File: src/rtl/seq_alu_muldiv_if.sv
// Handshake and operand/result bundle for the sequential ALU.
interface seq_alu_muldiv_if #(
  parameter int size = 8
);
  logic            start;
  logic [size-1:0] a;
  logic [size-1:0] b;
  logic [3:0]      op;
  logic [size-1:0] out;
  logic [size-1:0] out_hi;
  logic            of;
  logic            un;
  logic            err;
  logic            zero;
  logic            busy;
  logic            done;

  modport master (
    output start, a, b, op,
    input  out, out_hi, of, un, err, zero, busy, done
  );

  modport slave (
    input  start, a, b, op,
    output out, out_hi, of, un, err, zero, busy, done
  );
endinterface

File: src/rtl/seq_alu_muldiv.sv
// Sequential ALU: single-cycle add/sub/shift/compare plus multi-cycle
// shift-add multiply and restoring divide behind a start/busy/done handshake.
module seq_alu_muldiv #(
  parameter int size = 8
) (
  input  logic            clk,
  input  logic            rst_n,
  seq_alu_muldiv_if.slave bus
);

  typedef enum logic [1:0] {IDLE, MUL, DIV} state_t;

  localparam int              CW   = $clog2(size);
  localparam logic [CW-1:0]   LAST = CW'(size - 1);
  localparam logic [size:0]   SZ   = (size + 1)'(size);

  state_t            state, state_nxt;
  logic [2*size-1:0] acc;
  logic [size-1:0]   opnd;
  logic [CW-1:0]     cnt;
  logic [2*size-1:0] mul_nxt, div_nxt;
  logic [size:0]     add_sum;

  logic [size-1:0]   imm_lo, imm_hi;
  logic              imm_of, imm_un, imm_err, imm_zero, launch;

  // One multiply step: conditionally add multiplicand to upper half, shift right.
  function automatic logic [2*size-1:0] mul_step(input logic [2*size-1:0] p,
                                                 input logic [size-1:0]   m);
    logic [size:0] sum;
    sum = {1'b0, p[2*size-1:size]} + (p[0] ? {1'b0, m} : '0);
    return {sum, p[size-1:1]};
  endfunction

  // One restoring divide step: upper half is the partial remainder, lower
  // half shifts dividend bits out and quotient bits in.
  function automatic logic [2*size-1:0] div_step(input logic [2*size-1:0] rq,
                                                 input logic [size-1:0]   d);
    logic [size:0]   sh;
    logic [size-1:0] diff;
    sh   = {rq[2*size-1:size], rq[size-1]};
    diff = sh[size-1:0] - d;
    if (sh >= {1'b0, d}) return {diff, rq[size-2:0], 1'b1};
    else                 return {sh[size-1:0], rq[size-2:0], 1'b0};
  endfunction

  assign mul_nxt = mul_step(acc, opnd);
  assign div_nxt = div_step(acc, opnd);
  assign add_sum = {1'b0, bus.a} + {1'b0, bus.b};

  // State register.
  always_ff @(posedge clk or negedge rst_n) begin
    if (!rst_n) state <= IDLE;
    else        state <= state_nxt;
  end

  // Next-state: launch into MUL/DIV from IDLE, return after the last step.
  always_comb begin
    state_nxt = state;
    case (state)
      IDLE:    if (bus.start && launch) state_nxt = (bus.op == 4'd7) ? MUL : DIV;
      MUL,
      DIV:     if (cnt == LAST) state_nxt = IDLE;
      default: state_nxt = IDLE;
    endcase
  end

  // Single-cycle results and flags; launch marks ops that need iterations.
  always_comb begin
    imm_lo  = '0;
    imm_hi  = '0;
    imm_of  = 1'b0;
    imm_un  = 1'b0;
    imm_err = 1'b0;
    launch  = 1'b0;
    case (bus.op)
      4'd0: begin imm_lo = add_sum[size-1:0]; imm_of = add_sum[size]; end
      4'd1: begin imm_lo = bus.a - bus.b; imm_un = (bus.a < bus.b); end
      4'd2: imm_lo = ({1'b0, bus.b} >= SZ) ? '0 : (bus.a << bus.b);
      4'd3: imm_lo = ({1'b0, bus.b} >= SZ) ? '0 : (bus.a >> bus.b);
      4'd4: imm_lo = {{(size-1){1'b0}}, bus.a == bus.b};
      4'd5: imm_lo = {{(size-1){1'b0}}, bus.a >  bus.b};
      4'd6: imm_lo = {{(size-1){1'b0}}, bus.a <  bus.b};
      4'd7: launch = 1'b1;
      4'd8: begin
        if (bus.b == '0) begin
          imm_err = 1'b1;
          imm_lo  = '1;
          imm_hi  = bus.a;
        end else begin
          launch = 1'b1;
        end
      end
      default: imm_err = 1'b1;
    endcase
    imm_zero = ~imm_err & ~|{imm_hi, imm_lo};
  end

  // Datapath: operand latch, iteration accumulator and registered outputs.
  always_ff @(posedge clk or negedge rst_n) begin
    if (!rst_n) begin
      acc        <= '0;
      opnd       <= '0;
      cnt        <= '0;
      bus.out    <= '0;
      bus.out_hi <= '0;
      bus.of     <= 1'b0;
      bus.un     <= 1'b0;
      bus.err    <= 1'b0;
      bus.zero   <= 1'b0;
      bus.busy   <= 1'b0;
      bus.done   <= 1'b0;
    end else begin
      bus.done <= 1'b0;
      case (state)
        IDLE: begin
          if (bus.start) begin
            if (launch) begin
              bus.busy <= 1'b1;
              cnt      <= '0;
              if (bus.op == 4'd7) begin
                acc  <= {{size{1'b0}}, bus.b};
                opnd <= bus.a;
              end else begin
                acc  <= {{size{1'b0}}, bus.a};
                opnd <= bus.b;
              end
            end else begin
              bus.out    <= imm_lo;
              bus.out_hi <= imm_hi;
              bus.of     <= imm_of;
              bus.un     <= imm_un;
              bus.err    <= imm_err;
              bus.zero   <= imm_zero;
              bus.done   <= 1'b1;
            end
          end
        end
        MUL: begin
          acc <= mul_nxt;
          cnt <= cnt + 1'b1;
          if (cnt == LAST) begin
            bus.out    <= mul_nxt[size-1:0];
            bus.out_hi <= mul_nxt[2*size-1:size];
            bus.of     <= |mul_nxt[2*size-1:size];
            bus.un     <= 1'b0;
            bus.err    <= 1'b0;
            bus.zero   <= ~|mul_nxt;
            bus.busy   <= 1'b0;
            bus.done   <= 1'b1;
          end
        end
        DIV: begin
          acc <= div_nxt;
          cnt <= cnt + 1'b1;
          if (cnt == LAST) begin
            bus.out    <= div_nxt[size-1:0];
            bus.out_hi <= div_nxt[2*size-1:size];
            bus.of     <= 1'b0;
            bus.un     <= 1'b0;
            bus.err    <= 1'b0;
            bus.zero   <= ~|div_nxt;
            bus.busy   <= 1'b0;
            bus.done   <= 1'b1;
          end
        end
        default: ;
      endcase
    end
  end

endmodule

File: src/flat_wrapper.sv
// flat-port wrapper written by rule: the top's interface ports become plain ports
module seq_alu_muldiv_flat 
#(
  parameter int size = 8
)
  (clk, rst_n, bus_start, bus_a, bus_b, bus_op, bus_out, bus_out_hi, bus_of, bus_un, bus_err, bus_zero, bus_busy, bus_done);
  seq_alu_muldiv_if #(.size(size)) bus_i ();
  input  logic clk;
  input  logic rst_n;
  input wire logic [$bits(bus_i.start)-1:0] bus_start;
  input wire logic [$bits(bus_i.a)-1:0] bus_a;
  input wire logic [$bits(bus_i.b)-1:0] bus_b;
  input wire logic [$bits(bus_i.op)-1:0] bus_op;
  output wire logic [$bits(bus_i.out)-1:0] bus_out;
  output wire logic [$bits(bus_i.out_hi)-1:0] bus_out_hi;
  output wire logic [$bits(bus_i.of)-1:0] bus_of;
  output wire logic [$bits(bus_i.un)-1:0] bus_un;
  output wire logic [$bits(bus_i.err)-1:0] bus_err;
  output wire logic [$bits(bus_i.zero)-1:0] bus_zero;
  output wire logic [$bits(bus_i.busy)-1:0] bus_busy;
  output wire logic [$bits(bus_i.done)-1:0] bus_done;
  assign bus_i.start = bus_start;
  assign bus_i.a = bus_a;
  assign bus_i.b = bus_b;
  assign bus_i.op = bus_op;
  assign bus_out = bus_i.out;
  assign bus_out_hi = bus_i.out_hi;
  assign bus_of = bus_i.of;
  assign bus_un = bus_i.un;
  assign bus_err = bus_i.err;
  assign bus_zero = bus_i.zero;
  assign bus_busy = bus_i.busy;
  assign bus_done = bus_i.done;
  seq_alu_muldiv #(.size(size)) u_core (.clk(clk), .rst_n(rst_n), .bus(bus_i));
endmodule
File: config.mk
export PLATFORM = asap7
export DESIGN_NAME = seq_alu_muldiv_flat
export DESIGN_NICKNAME = d
export VERILOG_FILES = /design/src/rtl/seq_alu_muldiv_if.sv /design/src/rtl/seq_alu_muldiv.sv /design/src/flat_wrapper.sv
export SDC_FILE = /design/constraint.sdc
export NUM_CORES = 1
export LEC_CHECK = 0
export ABC_AREA = 1
export BUFFER_PORTS_ARGS = -buffer_cell BUFx4_ASAP7_75t_R
export CELL_PAD_IN_SITES_DETAIL_PLACEMENT = 1
export CELL_PAD_IN_SITES_GLOBAL_PLACEMENT = 2
export CORE_UTILIZATION = 36
export CORNER = TC
export CTS_CLUSTER_DIAMETER = 5
export CTS_CLUSTER_SIZE = 10
export DETAILED_ROUTE_END_ITERATION = 6
export GPL_TIMING_DRIVEN = 0
export HOLD_SLACK_MARGIN = 2.0
export PLACE_DENSITY = 0.87
export RECOVER_POWER = 100
export SYNTH_ARGS = -nofsm -noshare
export SYNTH_HDL_FRONTEND = slang
export SYNTH_SLANG_ARGS = --single-unit
File: constraint.sdc
# times in ps, capacitances in fF
create_clock -name clk -period 370 [get_ports clk]
set_input_delay 37 -clock clk [delete_from_list [all_inputs] [get_ports clk]]
set_output_delay 37 -clock clk [all_outputs]
set_load 2 [all_outputs]
==> impl_metrics.yaml, run 1 <==
detailed_routing:
  vias_per_cell: 6.80
  first_pass_iters: 3
  first_iter_violations: 77
  drt-wirelength-per-cell_um: 2.31
  antenna_left: 0
  drc_errors: 0
  detail_route.wirelength_um: 2240
  dr_total_vias: 6591
power:
  p_leak_nw: 73.4
  power.density_nw_per_um2: 15800
  peakVddDrop_uv: 5980
  p_total_mw: 1.55
grt:
  grt_pass1_wl_um: 3460
  grt_pass1_vias: 6398
  grt-ovfl-total: 0
  grt.total_usage_pct: 9.12
  grt_max_degree: 52
timing:
  finalWorstSetupSlack_ps: -49.0
  max_freq_ghz: 2.39
  period_share_pct: 113
  final_hold_viol_count: 0
  finClkSkew_ps: 5.44
  rsz0062_at_grt: "true"
  tightest_slew_ps: 241
  post-route-min-period_ps: 419
  finalSetupViolCount: 10
  finalMaxSlewViolations: 0
  slew_headroom_pct: 24.7
  tns_ps: -177
placed_design:
  dp_hpwl_um: 1830
  gp_congestion: 0.588
  dp.cells: 939
  port_buffers: 37
floorplanning:
  die_y_um: 17.4
  row_count: 56
  core_area_um2: 233
  chipWidth_um: 17.4
  start_util_pct: 36.8
  die_area_um2: 304
  io-pin-count: 45
synthesis:
  synth_comb_area_leader: "simple AND/OR/NAND/NOR gates"
  netlist_area_um2: 85.6
  syn_avg_cell_area_um2: 0.116
  synth_compound_area_share_pct: 28.9
  synth_warnings: 1
  postSynthCellCount: 740
  synth_xor_area_share_pct: 5.82
  yosysSeqAreaShare_pct: 22.6
  synth_seq_cells: 51
  synthSimpleGateAreaFrac_pct: 29.7
  synth.distinct_cells: 46
  synth_adder_area_share_pct: 2.37
setup_path:
  worst-endpoint-arrival_ps: 464
  path_cells: "BUFx6f, NOR2x2, NAND2x2, FAx1, MAJx2, OAI21x1, INVx2, FAx1, AND5x1, NAND3x1, NOR2x1, NAND3x1, OAI21x1, AOI21x1, AOI21x1"
  cp-end-kind: "register"
  required_ps: 415
  path_max_fanout: 2
  slowest_delay_ps: 70
  critical_path.slowest_cell: "DFFASRHQNx1"
  critPathKind: "register to register"
  start_kind: "register"
min_path:
  hold_class: "primary input to register"
finish:
  area_delta_synth_final_pct: 14.1
  drive_gt1_share_pct: 26.4
  diodes: 0
  fin_nets: 887
  finalNonFillerCells: 969
clock_tree:
  clk_latency_ps: 62
  clock-root-buffer: "BUFx4"
  cts.path.max_buffers: 2
  cts_buffers: 5
  clk_pin_slew_ps: 31
  tritoncts: "done"
  cts_max_level: 2
  clock-sinks: 51
outcome:
  status: "complete, but fails checks"
  violations: "negative setup slack"
flow_run:
  drv_cap: 0
==> final cells by class <==
type,count,area [µm²]
Timing Repair Buffer,59,5.66
Multi-Input combinational cell,531,57.2
Inverter,122,5.63
Clock buffer,7,0.787
Tap cell,112,3.27
Sequential cell,51,19.3
Buffer,35,3.54
Tie cell,51,2.23
Clock inverter,1,0.0875
Fill cell,1584,135
==> per-stage QoR <==
stage               worst slack [ps]  utilization, %  instance area [µm²]  hold slack [ps]
global route                   -65.4            42.0                 97.8             2.81
finish                         -49.0            42.0                 97.8             4.50
CTS                            -50.6            41.8                 97.4             3.88
global placement               -85.1            40.8                 95.0             57.3
floorplan                      -42.5               -                 88.0             15.8
detailed placement             -88.8            40.8                 95.0             57.8
==> critical path, delay by kind of cell, from the launching register on <==
| family | cells | cell delay (ps) |
|---|---|---|
| adder cells (fa/ha/maj) | 3 | 122 |
| AND/OR/NAND/NOR | 6 | 116 |
| flip-flops | 1 | 70 |
| AO/OA/AOI/OAI | 4 | 53 |
| buffers and inverters | 2 | 38 |
==> cell usage after synthesis, drive strengths merged <==
library cell / count / area (µm²)
TIEHI: 1 / 0.0437
NOR2: 86 / 7.81
AO22: 8 / 1.05
AOI221: 2 / 0.408
XOR2: 24 / 3.86
NOR3: 4 / 0.642
INV: 122 / 5.60
OR3: 12 / 1.05
MAJ: 3 / 0.394
AND3: 29 / 2.55
NAND2: 86 / 7.87
OAI21: 56 / 6.53
AOI21: 57 / 6.65
AO221: 1 / 0.146
OR4: 1 / 0.102
OA22: 2 / 0.292
AO32: 6 / 0.700
OA21: 16 / 1.63
AOI22: 3 / 0.437
AO21: 59 / 5.18
NAND3: 14 / 2.38
AND2: 29 / 2.60
AND5: 2 / 0.233
XNOR2: 7 / 1.12
OA211: 11 / 1.28
OAI22: 2 / 0.292
AND4: 1 / 0.102
BUF: 35 / 3.46
FA: 8 / 1.63
DFFASRHQN: 51 / 19.3
AOI211: 1 / 0.175
OR2: 1 / 0.0875
==> final timing paths <==
kind | startpoint | end | slack (ps) | depth (start not counted)
setup / recovery | u_core.acc[0] | u_core.bus.zero | -49 | 15
hold / removal | bus_start | u_core.bus.err | 5 | 2
setup reg to reg | u_core.acc[0] | u_core.bus.zero | -49 | 15
hold reg to reg | u_core.bus.out_hi[5] | u_core.bus.out_hi[5] | 56 | 1
max in group asynchronous | rst_n | u_core.bus.out[5] | 288 | 2
min in group asynchronous | rst_n | u_core.opnd[5] | 34 | 2
==> flip-flops by register name, summed over array words and instances (netlist names) <==
register	flops
u_core.acc	16
u_core.bus.busy	1
u_core.bus.done	1
u_core.bus.err	1
u_core.bus.of	1
u_core.bus.out	8
u_core.bus.out_hi	8
u_core.bus.un	1
u_core.bus.zero	1
u_core.cnt	3
u_core.opnd	8
u_core.state	2
==> cell families (layout without fill, tap and decap cells) <==
family          after synthesis  in the layout
xor+xnor                     31             31
other cells                   1             51
flops                        51             51
buf+inv                     157            224
simple gates                265            265
compound gates              224            224
fa+ha+maj                    11             11
==> cells in the final DEF (no fill, tap or decap), types with 2 or more instances in the layout <==
cell type	synthesis	routed
AO32x1	6	6
BUFx3	13	33
NOR2x1	81	81
FAx1	8	8
NAND2x1	80	79
AND3x1	28	28
AOI221x1	2	2
TIEHIx1	1	51
AND5x1	2	2
NAND3x1	13	13
OA22x2	2	2
OA21x2	16	16
INVx1	110	106
AND2x2	28	29
OAI22x1	2	2
NAND2x2	6	7
NOR3x1	4	4
OR3x1	12	12
AOI22x1	3	3
AOI21x1	57	57
AO21x1	58	57
MAJx2	3	3
BUFx4	0	41
XOR2x2	23	23
BUFx2	13	16
OAI21x1	56	56
INVx4	0	2
OA211x2	11	11
BUFx6f	6	8
AO21x2	1	2
INVx2	9	13
INVx3	2	2
NOR2x2	5	5
AO22x1	8	8
DFFASRHQNx1	51	51
XNOR2x2	7	7
==> repair_timing <==
item,4_1_cts,5_1_grt
pin swaps,14,15
resized for setup,10,2
setup buffers,13,9
setup endpoints to repair,12,14
hold buffers,1,0
gates cloned,0,0
hold endpoints to repair,41,0
==> where the power goes <==
group          internal [mW]  total (mW)  leakage (nW)  switching [mW]
sequential             0.261       0.312          8.63          0.0517
clock                 0.0399      0.0956          1.07          0.0557
combinational          0.511        1.14          63.7           0.627
==> routing by layer <==
| metal | global-route usage, % | wire [µm] | up-vias |
|---|---|---|---|
| M1 | - | - | 2564 |
| M6 | 0 | 0 | 0 |
| M3 | 20.6 | 1210 | 232 |
| M7 | 0 | 0 | - |
| M4 | 1.07 | 108 | 38 |
| M2 | 20.4 | 872 | 3757 |
| M5 | 1.63 | 44 | 0 |
Note: power is estimated with default switching activity, not from simulation.
==> run 2, diff against run 1 <==
--- a/config.mk
+++ b/config.mk
@@ -16,7 +16,7 @@
 export DETAILED_ROUTE_END_ITERATION = 6
 export GPL_TIMING_DRIVEN = 0
 export HOLD_SLACK_MARGIN = 2.0
-export PLACE_DENSITY = 0.87
+export PLACE_DENSITY = 0.88
 export RECOVER_POWER = 100
 export SYNTH_ARGS = -nofsm -noshare
 export SYNTH_HDL_FRONTEND = slang
==> run 2 against run 1 <==
Against the previous run:
- critical path depth decreased by 1
- final cell count is 0.21% lower
- via count is 1.6% higher
- sequential share of layout area hardly changed
- die area is the same
- clock power fell by 1%
- worst setup slack better by 7.1 ps
- core utilization grew 0.050 points
- combinational power about the same
- cell area increased by 0.12%
- worst hold slack improved by 4.6 ps
- the run still ends with negative setup slack unresolved
- register-to-register slack improved by 7 ps
==> impl_metrics.yaml, run 2 (synthesis gave the netlist of run 1 again) <==
finish:
  largest_reg_flops: 16
  area_delta_synth_final_pct: 14.3
  fin_nets: 885
  finalNonFillerCells: 967
  utilization_pct: 42.1
  final_cell_mix: "107 x INVx1, 81 x NOR2x1, 79 x NAND2x1, 58 x AO21x1, 57 x AOI21x1"
  layout_commonest_cell: "INVx1"
  diodes: 0
  drive_gt1_share_pct: 26.1
  regMostFlops: "u_core.acc"
clock_tree:
  cts_buffers: 5
  cts.path.max_buffers: 2
  clock-sinks: 51
  clk_latency_ps: 61
  tritoncts: "done"
  cts_max_level: 2
  clock-root-buffer: "BUFx4"
  clk_pin_slew_ps: 30
detailed_routing:
  first_iter_violations: 132
  drt-wirelength-per-cell_um: 2.34
  vias_per_cell: 6.93
  drc_errors: 0
  antenna_left: 0
  detail_route.wirelength_um: 2260
  m2_length_um: 865
  route.m3.wl_um: 1220
  first_pass_iters: 3
  wl_m4_um: 130
  dr_total_vias: 6698
power:
  power.density_nw_per_um2: 15900
  p_total_mw: 1.55
  peakVddDrop_uv: 6160
  p_leak_nw: 73.3
timing:
  post-route-min-period_ps: 412
  whs_ps: 9.12
  max_freq_ghz: 2.43
  period_share_pct: 111
  rsz0062_at_grt: "true"
  final_hold_viol_count: 0
  tightest_slew_ps: 258
  slew_headroom_pct: 19.4
  finalWorstSetupSlack_ps: -41.9
  finalSetupViolCount: 9
  finClkSkew_ps: 4.92
  finalMaxSlewViolations: 0
flow_run:
  drv_cap: 0
setup_path:
  rr_worst_depth: 14
  slowest_delay_ps: 69
  cp-end-kind: "register"
  path_max_fanout: 2
  start_kind: "register"
  required_ps: 412
  path_cells: "BUFx6f, NOR2x2, NAND2x2, FAx1, MAJx2, OAI21x1, INVx2, FAx1, BUFx3, BUFx3, OR3x1, OA21x2, AO21x1, OAI21x1"
  worst-endpoint-arrival_ps: 454
  critical_path.slowest_cell: "DFFASRHQNx1"
  critPathKind: "register to register"
min_path:
  worstHoldPathCells: 2
  hold_class: "primary input to register"
grt:
  grt.total_usage_pct: 9.10
  grt_pass1_vias: 6169
  grt_pass1_wl_um: 3450
  grt_max_degree: 52
  grt-ovfl-total: 0
floorplanning:
  start_util_pct: 36.8
  chipWidth_um: 17.4
  row_count: 56
  io-pin-count: 45
  die_area_um2: 304
  core_area_um2: 233
  die_y_um: 17.4
placed_design:
  port_buffers: 37
  gp_congestion: 0.599
  dp_hpwl_um: 1850
  dp.cells: 939
  pre_cts_ws_ps: -90.4
outcome:
  status: "complete, but fails checks"
  violations: "negative setup slack"
## run 2: routing by layer
layer  track usage [%]  share of wire (%)  up-vias
M1                   -                  -     2560
M5                1.59                1.9        0
M4                1.23                5.7       36
M2                20.6                 38     3825
M7                   0                  0        -
M6                   0                  0        0
M3                20.3                 54      277
## run 2: worst paths after layout
path | slack, ps | start | end
min reg2reg | 55 | u_core.bus.out_hi[5] | u_core.bus.out_hi[5]
min in group asynchronous | 26 | rst_n | u_core.bus.done
max in group asynchronous | 281 | rst_n | u_core.bus.out[2]
min | 9 | bus_op[3] | u_core.bus.err
max | -42 | u_core.acc[0] | u_core.bus.out_hi[3]
max reg2reg | -42 | u_core.acc[0] | u_core.bus.out_hi[3]
## run 2: area by class of cell
| cell class | instances | area [µm²] |
|---|---|---|
| Buffer | 35 | 3.53 |
| Tie cell | 51 | 2.23 |
| Fill cell | 1589 | 135 |
| Multi-Input combinational cell | 531 | 57.5 |
| Tap cell | 112 | 3.27 |
| Clock buffer | 7 | 0.787 |
| Inverter | 122 | 5.67 |
| Timing Repair Buffer | 57 | 5.47 |
| Clock inverter | 1 | 0.0875 |
| Sequential cell | 51 | 19.3 |
## run 2: metrics by stage
| step | area (µm²) | TNS, ps |
|---|---|---|
| 2_1_floorplan | 88.0 | -67.5 |
| 3_3_place_gp | 95.0 | -373 |
| 3_5_place_dp | 95.0 | -413 |
| 4_1_cts | 97.4 | -256 |
| 5_1_grt | 97.9 | -329 |
| 6_report | 97.9 | -165 |
## run 2: timing repair
item                                   in CTS  in global routing
pin swaps                                  14                 19
hold buffers                                1                  1
setup buffers                              13                  6
endpoints found under the hold margin      27                  1
gates resized for setup                     9                  5
setup endpoints to repair                  11                 18
## run 2: worst max-delay path: cells and delay by family, from the launching register on
kind / cells / cell delay (ps)
adder cells (fa/ha/maj): 3 / 114
buffers and inverters: 4 / 82
AO/OA/AOI/OAI: 4 / 72
flip-flops: 1 / 69
AND/OR/NAND/NOR: 3 / 54
## run 2: where the power goes
group          internal (mW)  total (mW)  switching, mW
logic                  0.514        1.15          0.632
clock network         0.0399      0.0946         0.0546
registers              0.261       0.312         0.0510
==> run 3, diff against run 2 <==
--- a/config.mk
+++ b/config.mk
@@ -9,15 +9,16 @@
 export BUFFER_PORTS_ARGS = -buffer_cell BUFx4_ASAP7_75t_R
 export CELL_PAD_IN_SITES_DETAIL_PLACEMENT = 1
 export CELL_PAD_IN_SITES_GLOBAL_PLACEMENT = 2
-export CORE_UTILIZATION = 36
+export CORE_UTILIZATION = 37
 export CORNER = TC
+export CTS_BUF_LIST = BUFx4_ASAP7_75t_R
 export CTS_CLUSTER_DIAMETER = 5
 export CTS_CLUSTER_SIZE = 10
 export DETAILED_ROUTE_END_ITERATION = 6
 export GPL_TIMING_DRIVEN = 0
 export HOLD_SLACK_MARGIN = 2.0
-export PLACE_DENSITY = 0.88
-export RECOVER_POWER = 100
+export PLACE_DENSITY = 0.9
+export RECOVER_POWER = 50
 export SYNTH_ARGS = -nofsm -noshare
 export SYNTH_HDL_FRONTEND = slang
 export SYNTH_SLANG_ARGS = --single-unit
==> run 3 against run 2 <==
Against the previous run:
- the flow still finishes with violations (negative setup slack)
- critical path depth grew 2
- die area shrank 2.4%
- global-route usage is essentially flat
- clock power shrank 9.6%
- maximum frequency is essentially flat
- clock skew shrank 0.083 ps
- core utilization grew 0.74 points
- count of clock-buffer cells in the layout shrank 2
- worst setup slack lost 0.080 ps
- sequential cell count is the same
- first-iteration DRC count shrank 30%
- largest cell class unchanged
==> impl_metrics.yaml, run 3 (synthesis gave the netlist of run 1 again) <==
setup_path:
  required_ps: 415
  critical_path.slowest_cell: "DFFASRHQNx1"
  path_max_fanout: 3
  cp-end-kind: "register"
  path_buf_inv: 3
  start_kind: "register"
  critPathTopFamily: "adder cells"
  slowest_delay_ps: 74
  critPathKind: "register to register"
  worst-endpoint-arrival_ps: 457
  path_cells: "BUFx6f, NOR2x2, NAND2x2, FAx1, MAJx2, OAI21x1, INVx2, FAx1, BUFx3, AND5x2, NAND3x1, NOR2x1, NAND3x1, OAI21x1, AOI21x1, AOI21x1"
clock_tree:
  cts_max_level: 2
  cts_buffers: 5
  clk_latency_ps: 62
  clock-sinks: 51
  clk_pin_slew_ps: 31
  tritoncts: "done"
  cts.path.max_buffers: 2
  clock-root-buffer: "BUFx4"
finish:
  area_delta_synth_final_pct: 14.7
  fin_nets: 889
  seqCellArea_um2: 19.3
  regMostFlops: "u_core.acc"
  finalNonFillerCells: 971
  layout_commonest_cell: "INVx1"
  multi_input_area_um2: 57.6
  drive_gt1_share_pct: 27.0
  n_fill_cell: 1618
  diodes: 0
  final_cell_mix: "105 x INVx1, 80 x NOR2x1, 78 x NAND2x1, 57 x AO21x1, 57 x AOI21x1"
  largest_reg_flops: 16
grt:
  grt_max_degree: 52
  grt.total_usage_pct: 9.12
  grt_pass1_vias: 6245
  grt_pass1_wl_um: 3430
  grt-ovfl-total: 0
timing:
  post-route-min-period_ps: 412
  rsz0062_at_grt: "true"
  tightest_slew_ps: 243
  max_freq_ghz: 2.43
  finalMaxSlewViolations: 0
  period_share_pct: 111
  slew_headroom_pct: 23.9
  finalWorstSetupSlack_ps: -42.0
  tns_ps: -169
  finalSetupViolCount: 10
  finClkSkew_ps: 4.84
  final_hold_viol_count: 0
power:
  power.density_nw_per_um2: 15800
  p_leak_nw: 73.8
  peakVddDrop_uv: 6550
outcome:
  violations: "negative setup slack"
  status: "complete, but fails checks"
detailed_routing:
  drc_errors: 0
  first_pass_iters: 3
  dr_total_vias: 6637
  antenna_left: 0
  first_iter_violations: 92
  detail_route.wirelength_um: 2220
  vias_per_cell: 6.84
  drt-wirelength-per-cell_um: 2.29
floorplanning:
  core_area_um2: 229
  die_area_um2: 296
  chipWidth_um: 17.2
  die_y_um: 17.2
  start_util_pct: 37.3
  io-pin-count: 45
  row_count: 56
placed_design:
  port_buffers: 37
  gp_congestion: 0.583
  dp.cells: 939
  pre_cts_ws_ps: -81.0
  dp_hpwl_um: 1820
min_path:
  hold_class: "primary input to register"
flow_run:
  drv_cap: 0
==> run 3: final timing paths <==
kind | startpoint | endpoint | slack, ps | cells after the start
max | u_core.acc[0] | u_core.bus.zero | -42 | 16
min | bus_op[3] | u_core.bus.err | 8 | 2
max reg2reg | u_core.acc[0] | u_core.bus.zero | -42 | 16
min reg2reg | u_core.bus.out[0] | u_core.bus.out[0] | 56 | 1
max in group asynchronous | rst_n | u_core.bus.out[5] | 283 | 2
min in group asynchronous | rst_n | u_core.opnd[6] | 29 | 2
==> run 3: power by group <==
part / total [mW] / switching (mW) / internal (mW)
Sequential: 0.312 / 0.0516 / 0.261
Clock: 0.0855 / 0.0574 / 0.0281
Combinational: 1.15 / 0.632 / 0.520
==> run 3: layer usage <==
layer  vias up  GRT usage [%]  routed length [µm]
M7           -              0                   0
M6           0              0                   0
M5           0           1.49                  36
M4          37           1.16                 126
M3         257           20.4                1210
M2        3775           20.7                 846
M1        2568              -                   -
==> run 3: layout make-up <==
class	count	area share, %
inverters	122	5.81
clock buffers	5	0.520
plain buffers	35	3.59
repair buffers	61	5.92
tie cells	51	2.27
clock inverters	3	0.238
multi-input cells	531	58.6
flip-flops and latches	51	19.7
well taps	112	3.33
==> run 3: repair_timing <==
item | CTS | global route
setup buffers | 11 | 13
hold buffers | 1 | 1
hold endpoints to repair | 37 | 1
resized for setup | 8 | 3
endpoints found under the setup margin | 11 | 16
pin swaps | 20 | 18
==> run 3: worst reg2reg max path, stage delays in order (launching register included) <==
cell and delay [ps]:
DFFASRHQNx1 74, BUFx6f 27, NOR2x2 14, NAND2x2 11, FAx1 31, MAJx2 33
OAI21x1 14, INVx2 13, FAx1 40, BUFx3 27, AND5x2 33, NAND3x1 11
NOR2x1 15, NAND3x1 13, OAI21x1 12, AOI21x1 16, AOI21x1 13
==> run 3: through the flow <==
stage          hold slack [ps]  utilization [%]  area [µm²]  power, mW
2_1_floorplan             15.8                -        88.0       1.21
3_3_place_gp              56.7             41.4        95.0       1.39
3_5_place_dp              57.8             41.4        95.0       1.39
4_1_cts                   2.08             42.3        97.0       1.52
5_1_grt                   5.62             42.8        98.2       1.62
6_report                  7.67             42.8        98.2       1.55
